$ cat config.mk
export PLATFORM = asap7
export DESIGN_NAME = axil_bram_ctrl
export DESIGN_NICKNAME = d
export VERILOG_FILES = /design/src/rtl/axil_bram_ctrl.sv
export SDC_FILE = /design/constraint.sdc
export NUM_CORES = 1
export LEC_CHECK = 0
export BUFFER_PORTS_ARGS = -buffer_cell BUFx4_ASAP7_75t_R
export CORE_ASPECT_RATIO = 1.1
export CORE_MARGIN = 1.5
export CORE_UTILIZATION = 25
export CORNER = TC
export DETAILED_ROUTE_END_ITERATION = 16
export RECOVER_POWER = 25
export SYNTH_ARGS = -nofsm -noshare
export SYNTH_HDL_FRONTEND = slang
export SYNTH_SLANG_ARGS = --single-unit
$ cat constraint.sdc
# times in ps, capacitances in fF
create_clock -name clk -period 290 [get_ports clk]
set_input_delay 43.5 -clock clk [delete_from_list [all_inputs] [get_ports clk]]
set_output_delay 43.5 -clock clk [all_outputs]
set_load 10 [all_outputs]
$ cat src/rtl/axil_bram_ctrl.sv
// axil_bram_ctrl: AXI4-Lite slave giving word access to one bram port.
// Ports: clk/rst_n, AXI-Lite AW/W/B/AR/R (s_*), bram port command/data (bram_*).
module axil_bram_ctrl #(
    parameter int ADDR_WIDTH     = 10,
    parameter int DATA_WIDTH     = 32,
    parameter int AXI_ADDR_WIDTH = ADDR_WIDTH + 2
) (
    input  logic                      clk,
    input  logic                      rst_n,
    input  logic [AXI_ADDR_WIDTH-1:0] s_awaddr,
    input  logic                      s_awvalid,
    output logic                      s_awready,
    input  logic [DATA_WIDTH-1:0]     s_wdata,
    input  logic [DATA_WIDTH/8-1:0]   s_wstrb,
    input  logic                      s_wvalid,
    output logic                      s_wready,
    output logic [1:0]                s_bresp,
    output logic                      s_bvalid,
    input  logic                      s_bready,
    input  logic [AXI_ADDR_WIDTH-1:0] s_araddr,
    input  logic                      s_arvalid,
    output logic                      s_arready,
    output logic [DATA_WIDTH-1:0]     s_rdata,
    output logic [1:0]                s_rresp,
    output logic                      s_rvalid,
    input  logic                      s_rready,
    output logic                      bram_en,
    output logic                      bram_we,
    output logic [DATA_WIDTH/8-1:0]   bram_wstrb,
    output logic [ADDR_WIDTH-1:0]     bram_addr,
    output logic [DATA_WIDTH-1:0]     bram_din,
    input  logic [DATA_WIDTH-1:0]     bram_dout
);

    localparam int SW = DATA_WIDTH / 8;

    typedef enum logic [1:0] {
        IDLE,
        WR_RESP,
        RD_WAIT,
        RD_RESP
    } state_t;

    state_t                state;
    logic                  aw_held;
    logic                  w_held;
    logic [ADDR_WIDTH-1:0] aw_addr;
    logic [DATA_WIDTH-1:0] w_data;
    logic [SW-1:0]         w_strb;

    logic aw_hs;
    logic w_hs;
    logic ar_hs;
    logic wr_go;
    logic wr_soon;

    // Byte-lane bits of the AXI addresses carry no information here.
    logic unused_addr_lsb;
    assign unused_addr_lsb = ^{s_awaddr[1:0], s_araddr[1:0]};

    assign s_awready = !aw_held;
    assign s_wready  = !w_held;
    assign s_bresp   = 2'b00;
    assign s_rresp   = 2'b00;

    assign aw_hs = s_awvalid && s_awready;
    assign w_hs  = s_wvalid && s_wready;
    assign wr_go = (state == IDLE) && aw_held && w_held;

    // A write that completes its AW/W pair this cycle wins over a
    // simultaneous AR, so the read is held off until the write is issued.
    assign wr_soon   = (aw_held || s_awvalid) && (w_held || s_wvalid);
    assign s_arready = (state == IDLE) && !wr_soon;
    assign ar_hs     = s_arvalid && s_arready;

    always_comb begin
        bram_en    = 1'b0;
        bram_we    = 1'b0;
        bram_wstrb = '0;
        bram_addr  = '0;
        bram_din   = '0;
        if (wr_go) begin
            bram_en    = 1'b1;
            bram_we    = 1'b1;
            bram_wstrb = w_strb;
            bram_addr  = aw_addr;
            bram_din   = w_data;
        end else if (ar_hs) begin
            bram_en   = 1'b1;
            bram_addr = s_araddr[ADDR_WIDTH+1:2];
        end
    end

    always_ff @(posedge clk or negedge rst_n) begin
        if (!rst_n) begin
            aw_held <= 1'b0;
            aw_addr <= '0;
            w_held  <= 1'b0;
            w_data  <= '0;
            w_strb  <= '0;
        end else begin
            if (aw_hs) begin
                aw_held <= 1'b1;
                aw_addr <= s_awaddr[ADDR_WIDTH+1:2];
            end else if (wr_go) begin
                aw_held <= 1'b0;
            end
            if (w_hs) begin
                w_held <= 1'b1;
                w_data <= s_wdata;
                w_strb <= s_wstrb;
            end else if (wr_go) begin
                w_held <= 1'b0;
            end
        end
    end

    always_ff @(posedge clk or negedge rst_n) begin
        if (!rst_n) begin
            state    <= IDLE;
            s_bvalid <= 1'b0;
            s_rvalid <= 1'b0;
            s_rdata  <= '0;
        end else begin
            unique case (state)
                IDLE: begin
                    if (wr_go) begin
                        s_bvalid <= 1'b1;
                        state    <= WR_RESP;
                    end else if (ar_hs) begin
                        state <= RD_WAIT;
                    end
                end
                WR_RESP: begin
                    if (s_bready) begin
                        s_bvalid <= 1'b0;
                        state    <= IDLE;
                    end
                end
                RD_WAIT: begin
                    s_rdata  <= bram_dout;
                    s_rvalid <= 1'b1;
                    state    <= RD_RESP;
                end
                RD_RESP: begin
                    if (s_rready) begin
                        s_rvalid <= 1'b0;
                        state    <= IDLE;
                    end
                end
                default: state <= IDLE;
            endcase
        end
    end

endmodule

==> results of run 1 <==
-- cells in the final DEF, fill, tap and decap left out, drive strengths merged, types with 4 or more instances in the layout --
| cell | n |
|---|---|
| TIEHI | 84 |
| BUF | 266 |
| AO32 | 10 |
| AND3 | 35 |
| NAND2 | 4 |
| INV | 52 |
| NOR2 | 82 |
| TIELO | 4 |
| AO21 | 80 |
| DFFASRHQN | 84 |
-- per-layer routing --
layer  vias to the layer above  track usage (%)  share of wire (%)
M1                        1794                -                  -
M2                        2542             11.8                 37
M3                         290             9.73                 43
M4                         107             3.55                 12
M5                           0             2.65                7.2
M6                           0                0                  0
M7                           -                0                  0
-- sequential cells by signal, indices dropped and copies added, names as in the netlist --
name      count
s_rdata      32
w_data       32
aw_addr      10
w_strb        4
state         2
aw_held       1
s_bvalid      1
s_rvalid      1
w_held        1
-- final timing paths --
check | start | to | slack [ps] | depth (start not counted)
worst max-delay path | state[1] | bram_din[28] | -34 | 6
min in group asynchronous | rst_n | w_data[9] | 30 | 2
worst min register to register | s_bvalid | s_bvalid | 56 | 1
worst min-delay path | s_wdata[13] | w_data[13] | 4 | 2
max in group asynchronous | rst_n | w_data[5] | 154 | 3
worst max register to register | w_held | w_data[5] | 32 | 6
-- cells in the mapped netlist --
cell         count  area, µm²
AND4x1           1      0.102
NAND2x1          4      0.350
AND3x1          34       2.97
OA21x2           2      0.204
AO22x1           1      0.131
OAI21x1          1      0.117
DFFASRHQNx1     84       31.8
INVx3            1     0.0729
NOR2x2          20       2.92
OR2x2            1     0.0875
TIELOx1          1     0.0437
AND2x2           2      0.175
BUFx3            7      0.612
OR3x1            1     0.0875
AO21x1          80       7.00
BUFx2           20       1.46
INVx1           48       2.10
AO32x2           2      0.262
OR3x2            1      0.102
INVx2            1     0.0583
TIEHIx1          1     0.0437
AO32x1           8      0.933
BUFx12f          3      0.787
BUFx6f           1      0.146
AOI21x1          2      0.233
NOR2x1          62       5.42
-- kinds of logic (layout without fill, tap and decap cells) --
| kind of cell | Yosys count | in the layout |
|---|---|---|
| AO/OA/AOI/OAI | 96 | 96 |
| buffers and inverters | 81 | 318 |
| flip-flops | 84 | 84 |
| other | 2 | 88 |
| AND/OR/NAND/NOR | 126 | 127 |
-- power by group --
group          internal (µW)  switching [µW]  total [µW]
clock network           98.5             118         217
registers                568             125         693
logic                    646             939        1580
-- repair_timing --
item	in CTS	in global routing
pin swaps	11	4
hold endpoints to repair	39	21
cloned	1	2
setup endpoints to repair	49	48
resized for setup	118	12
setup buffers	8	6
hold buffers	20	21
-- metrics by stage --
step	util, %	TNS, ps	power (µW)	instance area [µm²]	hold slack [ps]
2_1_floorplan	-	-224	1780	62.4	22.3
3_3_place_gp	36.4	0	2090	82.8	57.5
3_5_place_dp	36.4	0	2090	82.8	58.2
4_1_cts	39.6	-1508	2470	90.1	0.189
5_1_grt	40.7	-1975	2580	92.6	-0.153
6_report	40.7	-1419	2490	92.6	3.65
-- worst register-to-register path, stage delays in order, from the launching register on --
cell and delay (ps):
DFFASRHQNx1 70, BUFx3 26, BUFx3 19, AND2x2 44
BUFx6f 44, NOR2x1 19, AO21x1 19
-- area by class of cell --
type | count | area [µm²] | share of cell area (%)
clock buffers | 14 | 1.55 | 1.67
clock inverters | 2 | 0.190 | 0.205
inverters | 50 | 2.25 | 2.42
multi-input cells | 223 | 22.0 | 23.7
flip-flops and latches | 84 | 31.8 | 34.4
well taps | 116 | 3.38 | 3.65
tie cells | 88 | 3.85 | 4.15
repair buffers | 252 | 27.6 | 29.8
==> metrics.cfg, run 1 <==
[setup_path]
critPathBufInv=3
critPathTopFamily=buffers and inverters
crit_top_cell=BUFx6f
cp_data_required_time_ps=247
setup.worst_path.class=register to output pin
worstPathCellList=NAND2x1 -> OR3x2 -> BUFx6f -> BUFx12f -> NOR2x1 -> BUFx6f
cp_slowest_cell=DFFASRHQNx1
worst_ep_arrival_time_ps=280
critical_path_launch_point_type=register
worst_setup_end_kind=output pin
critical_path.max_stage_delay_ps=65
path_max_fanout=9

[routing]
drc_violation_count_after_routing=0
detail_route.wirelength_um=1590
vias=4733
m2Wirelength_um=597
antenna_left=0
m3_layer_wire_length_in_the_routed_design_um=689
wl_per_cell_um=1.92
route.m4.wl_um=192
detail_route.vias_per_cell=5.71
first_iter_violations=76
drt_pre_antenna_iters=2

[die]
floorplan.die_area_um2=334
dieHeight_um=19.0
ios=188
fp-row-count=58
design.core.area_um2=227
chipWidth_um=17.6
floorplan.initialDensity_pct=25.6

[clock_tree]
cts-htree-levels=3
path_clk_slew_ps=26
cts_root_buf=BUFx4
tritoncts=built
numCtsBuffers=9
cts-root-to-sink-buffers=2
clk-insertion-delay-late_ps=65
cts_sinks=84

[worst_hold_path]
holdCritPathClass=input pin to register

[global_route]
via_count_of_the_first_global_routing_pass=4286
grt_max_degree=43
global_route.overflow_total=0
first_pass_grt_wire_length_um=2350
track_usage_pct=5.57

[logic_synthesis]
synth_area_per_cell_um2=0.150
synth_comb_area_leader=simple AND/OR/NAND/NOR gates
synthSimpleGateAreaFrac_pct=21.0
synth_sequential_area_ratio_pct=54.7
ys_types=26
yosys_register_bits=84
synth_xor_area_share_pct=0
post_synth_instance_area_um2=58.3
synth_warnings=1
synth_compound_gate_area_share_pct=15.2
synthAdderAreaFrac_pct=0
postSynthCellCount=389

[sta]
fin_skew_ps=4.54
relSlewSlack_pct=36.7
timing.fmax_mhz=3090
finalWorstPathRequiredPeriod_ps=324
hold_viol=0
final_max_slew_viol_count=0
min_period_over_period_pct=112
tightest_slew_ps=203
rsz0062_at_grt=yes
finalSetupViolCount=49
final.setup.worst_slack_ps=-33.9

[layout]
fraction_of_final_layout_cells_with_drive_strength_greater_than_1_pct=44.5
final_cell_count_no_fill=829
antenna-diode-count=0
syn_to_final_growth_pct=59.0
fin_nets=807
fillerInstances=1114

[power]
cellPowerDensity_mw_per_mm2=26900
ir_drop_v=0.00546
power.static_leakage_uw=0.0783

[placement]
finalWeightedCongestion=0.526
placed_cells=756
detailed_place_hpwl_um=1140
count_of_input_and_output_buffers=179
pre_cts_ws_ps=8.28

[job]
drv_cap=0

[status]
failed_checks=setup timing
run_status=complete, but fails checks

Note: power is estimated with default switching activity, not from simulation.
==> inputs of run 2 (changes only) <==
Settings changed: PLACE_DENSITY_LB_ADDON from default to 0.3.
==> metrics.cfg, run 2 (synthesis results as in run 1) <==
[clock_tree]
cts_sinks=84
cts_root_buf=BUFx4
cts-root-to-sink-buffers=2
numCtsBuffers=9
clk-insertion-delay-late_ps=65
cts-htree-levels=3
tritoncts=built
path_clk_slew_ps=25

[power]
comb_power_share_pct=63.9
net_switching_fraction_of_the_power_pct=48.1
cellPowerDensity_mw_per_mm2=26900
ir_drop_v=0.00602
sw_pwr_uw=1180
seq_power_share_pct=28.3
share_clk_of_total_power_pct=7.8
finalPower_uw=2460
design_internal_power_uw=1280
power.static_leakage_uw=0.0771

[setup_path]
worst_setup_end_kind=output pin
worst_r2r_path_depth=5
regToRegEndpoint=s_rdata[1]
setup.worst_path.class=register to output pin
worst_setup_path_startpoint=state[0]
r2r-start=state[1]
worst_ep_arrival_time_ps=284
timing.reg2reg.setup_slack_ps=48
cp-endpoint=bram_addr[9]
critical_path.max_stage_delay_ps=68
cp_slowest_cell=DFFASRHQNx1
worstPathCellList=NAND2x1 -> OR3x2 -> BUFx3 -> INVx4 -> AO32x1 -> BUFx6f
path_max_fanout=6
cp_data_required_time_ps=247
critical_path_launch_point_type=register

[job]
drv_cap=0

[layout]
syn_to_final_growth_pct=57.3
reg.largest.list=s_rdata: 32 flops, w_data: 32 flops, aw_addr: 10 flops
fraction_of_final_layout_cells_with_drive_strength_greater_than_1_pct=43.8
antenna-diode-count=0
fin_nets=794
stdcell_area_um2=91.6
mostFrequentLayoutCell=BUFx4
final_cell_mix=138 x BUFx4, 84 x DFFASRHQNx1, 84 x TIEHIx1, 80 x AO21x1, 52 x BUFx6f

[die]
ios=188
dieHeight_um=19.0
design.core.area_um2=227
fp-row-count=58
chipWidth_um=17.6
floorplan.die_area_um2=334
floorplan.initialDensity_pct=25.6

[status]
failed_checks=setup timing
run_status=complete, but fails checks

[global_route]
global_route.overflow_total=0
grt_max_degree=47
track_usage_pct=5.63
first_pass_grt_wire_length_um=2400
via_count_of_the_first_global_routing_pass=4512

[routing]
first_iter_violations=93
detail_route.wirelength_um=1560
vias=4606
antenna_left=0
detail_route.vias_per_cell=5.65
drc_violation_count_after_routing=0
drt_pre_antenna_iters=3
wl_per_cell_um=1.91

[placement]
detailed_place_hpwl_um=1190
pre_cts_ws_ps=10.6
dpl-instance-area_um2=82.8
finalWeightedCongestion=0.522
count_of_input_and_output_buffers=179

[sta]
final.setup.worst_slack_ps=-37.1
tightest_slew_ps=242
min_period_over_period_pct=113
fin_skew_ps=4.35
rsz0062_at_grt=yes
final_max_slew_viol_count=0
timing.fmax_mhz=3060
finalWorstPathRequiredPeriod_ps=327
relSlewSlack_pct=24.5
hold_viol=0
finalSetupViolCount=48

[worst_hold_path]
holdCritPathClass=input pin to register

## run 2: how the worst min path moves through the flow
| stage | from | to | slack (ps) | cells past startpoint |
|---|---|---|---|---|
| 6_report | s_awaddr[7] | aw_addr[5] | 4 | 2 |
| 5_1_grt | s_wdata[29] | w_data[29] | -0.3 | 2 |
| 2_1_floorplan | rst_n | aw_addr[0] | 22 | 0 |
| 3_5_place_dp | s_bvalid | s_bvalid | 58 | 1 |
| 3_3_place_gp | s_bvalid | s_bvalid | 57 | 1 |
| 4_1_cts | s_wdata[6] | w_data[6] | 0.1 | 2 |
## run 2: power by group through the flow
stage               Sequential, µW  Clock, µW  Combinational (µW)
floorplan                      707          0                1070
global placement               699          0                1390
detailed placement             702          0                1400
CTS                            696        199                1560
global route                   707        208                1630
finish                         697        193                1580
## run 2: per-layer routing
metal / GRT usage, % / routed length, µm / vias to the layer above / part of all wire (%)
M4: 3.16 / 176 / 99 / 11
M5: 2.61 / 90 / 0 / 5.8
M1: - / - / 1765 / -
M3: 10.3 / 718 / 293 / 46
M6: 0 / 0 / 0 / 0
M2: 11.9 / 574 / 2449 / 37
M7: 0 / 0 / - / 0
## run 2: final cells by class
| class | count | area (µm²) |
|---|---|---|
| clock buffers | 11 | 1.17 |
| clock inverters | 4 | 0.306 |
| fillers | 1085 | 136 |
| inverters | 50 | 2.27 |
| multi-input cells | 222 | 22.1 |
| flip-flops and latches | 84 | 31.8 |
| well taps | 116 | 3.38 |
| tie cells | 88 | 3.85 |
| repair buffers | 239 | 26.7 |
| repair inverters | 1 | 0.0875 |
## run 2: timing repair
| item | 4_1_cts | 5_1_grt |
|---|---|---|
| gates cloned | 3 | 1 |
| resized for setup | 124 | 8 |
| hold buffers | 2 | 32 |
| setup buffers | 6 | 0 |
| endpoints found under the setup margin | 49 | 49 |
| endpoints found under the hold margin | 15 | 32 |
| pin swaps | 2 | 2 |
## run 2: stage by stage
stage / TNS [ps] / instances / utilization [%] / hold slack, ps
after global routing: -2209 / 815 / 40.3 / -0.286
after CTS: -1537 / 782 / 39.1 / 0.131
final: -1584 / 815 / 40.3 / 4.34
after global placement: 0 / 756 / 36.4 / 57.2
after detailed placement: 0 / 756 / 36.4 / 57.9
after floorplan: -224 / 475 / - / 22.3
## run 2: worst max-delay path: cells and delay by family, from the launching register on
kind            cells  cell delay [ps]
compound gates      1               30
buf+inv             3               62
flops               1               68
simple gates        2               57
==> inputs of run 3 (changes only) <==
Settings changed: MAX_ROUTING_LAYER from default to M5, TNS_END_PERCENT from default to 20.
==> metrics.cfg, run 3 (synthesis results as in run 1) <==
[routing]
antenna_left=0
wl_per_cell_um=1.93
drc_violation_count_after_routing=0
detail_route.vias_per_cell=5.67
first_iter_violations=89
vias=4715
detail_route.wirelength_um=1610
drt_pre_antenna_iters=4

[die]
design.core.area_um2=227
floorplan.initialDensity_pct=25.6
ios=188
fp-row-count=58
dieHeight_um=19.0
chipWidth_um=17.6
floorplan.die_area_um2=334

[setup_path]
worst_setup_path_startpoint=state[0]
cp_data_required_time_ps=247
worst_ep_arrival_time_ps=278
critical_path_launch_point_type=register
timing.reg2reg.setup_slack_ps=25
path_max_fanout=7
worst_setup_end_kind=output pin
worst_r2r_path_depth=5
cp-endpoint=bram_din[21]
r2r-start=state[1]
setup.worst_path.class=register to output pin
regToRegEndpoint=s_rdata[6]

[clock_tree]
cts_root_buf=BUFx4
tritoncts=built
cts-htree-levels=3
cts_sinks=84
numCtsBuffers=9
clk-insertion-delay-late_ps=64
cts-root-to-sink-buffers=2
path_clk_slew_ps=25

[layout]
mostFrequentLayoutCell=BUFx4
antenna-diode-count=0
postLayoutCoreUtil_pct=40.6
fin_nets=812
final_cell_mix=140 x BUFx4, 84 x DFFASRHQNx1, 84 x TIEHIx1, 80 x AO21x1, 57 x NOR2x1
fraction_of_final_layout_cells_with_drive_strength_greater_than_1_pct=44.0
syn_to_final_growth_pct=58.6
reg.largest.list=s_rdata: 32 flops, w_data: 32 flops, aw_addr: 10 flops
stdcell_area_um2=92.4
fillerInstances=1115

[power]
finalPower_uw=2470
power.static_leakage_uw=0.0774
ir_drop_v=0.00662
cellPowerDensity_mw_per_mm2=26800

[sta]
final_max_slew_viol_count=0
fin_skew_ps=3.56
final.setup.tns_ps=-1372
finalWorstPathRequiredPeriod_ps=322
final.setup.worst_slack_ps=-31.7
min_period_over_period_pct=111
relSlewSlack_pct=49.8
finalSetupViolCount=48
tightest_slew_ps=161
rsz0062_at_grt=yes
timing.fmax_mhz=3110
hold_viol=0

[job]
drv_cap=0

[placement]
finalWeightedCongestion=0.575
dpl-instance-area_um2=82.5
count_of_input_and_output_buffers=179
detailed_place_hpwl_um=1180

[status]
failed_checks=setup timing
run_status=complete, but fails checks

[global_route]
first_pass_grt_wire_length_um=2470
via_count_of_the_first_global_routing_pass=4630
grt_max_degree=42
track_usage_pct=7.67
global_route.overflow_total=0

[worst_hold_path]
holdCritPathClass=input pin to register

==> run 3: cell types whose count changed in the layout (fill, tap and decap cells not counted), moves of 2 or more <==
cell     previous run  this run
BUFx12f             7         5
NOR2x2             33        25
BUFx6f             52        54
BUFx4             138       140
BUFx2              37        49
BUFx3              13        16
NOR2x1             49        57
==> run 3: power breakdown <==
| group | leakage (µW) | internal (µW) | total [µW] | switching [µW] |
|---|---|---|---|---|
| sequential | 0.0143 | 568 | 691 | 122 |
| clock | 0.00197 | 89.5 | 207 | 118 |
| combinational | 0.0611 | 639 | 1580 | 937 |
| total | 0.0774 | 1300 | 2470 | 1180 |
==> run 3: routing by layer <==
metal | up-vias | global-route usage [%] | wire, µm
M2 | 2531 | 12.1 | 583
M6 | 0 | - | 0
M1 | 1802 | - | -
M5 | 0 | 3.45 | 121
M4 | 98 | 3.14 | 171
M3 | 284 | 10.6 | 729
M7 | - | - | 0
==> run 3: how the worst min path moves through the flow <==
stage	from	to	slack [ps]	cells after the start
after floorplan	rst_n	aw_addr[0]	22	0
after global placement	s_bvalid	s_bvalid	58	1
after detailed placement	s_bvalid	s_bvalid	58	1
after CTS	s_awaddr[3]	aw_addr[1]	0.02	2
after global routing	s_wstrb[0]	w_strb[0]	0.2	2
final	s_wdata[6]	w_data[6]	7	2
==> run 3: what timing repair did <==
action,in CTS,in global routing
endpoints found under the setup margin,49,49
cloned,7,0
pin swaps,2,0
gates resized for setup,122,2
setup buffers,10,0
hold buffers,6,40
hold endpoints to repair,38,40
==> run 3: metrics by stage <==
stage / setup WS [ps] / hold WS, ps / std cells
6_report: -31.7 / 6.73 / 832
5_1_grt: -47.7 / 0.234 / 832
4_1_cts: -34.2 / 0.0224 / 792
3_5_place_dp: 9.11 / 57.9 / 755
3_3_place_gp: 10.9 / 57.6 / 755
2_1_floorplan: -14.4 / 22.3 / 475
==> run 3: critical path, stage by stage, from the launching register on <==
cell and delay [ps]:
DFFASRHQNx1 69, NAND2x1 12, OR3x2 36, BUFx6f 25, BUFx12f 25, NOR2x1 14
BUFx6f 24
==> run 3: cell type report <==
type	count	area, µm²	area share, %
repair buffers	256	27.6	29.9
flip-flops and latches	84	31.8	34.5
tie cells	88	3.85	4.16
multi-input cells	223	21.8	23.6
clock buffers	11	1.33	1.44
well taps	116	3.38	3.66
inverters	50	2.25	2.43
clock inverters	3	0.248	0.268
repair inverters	1	0.0729	0.0789
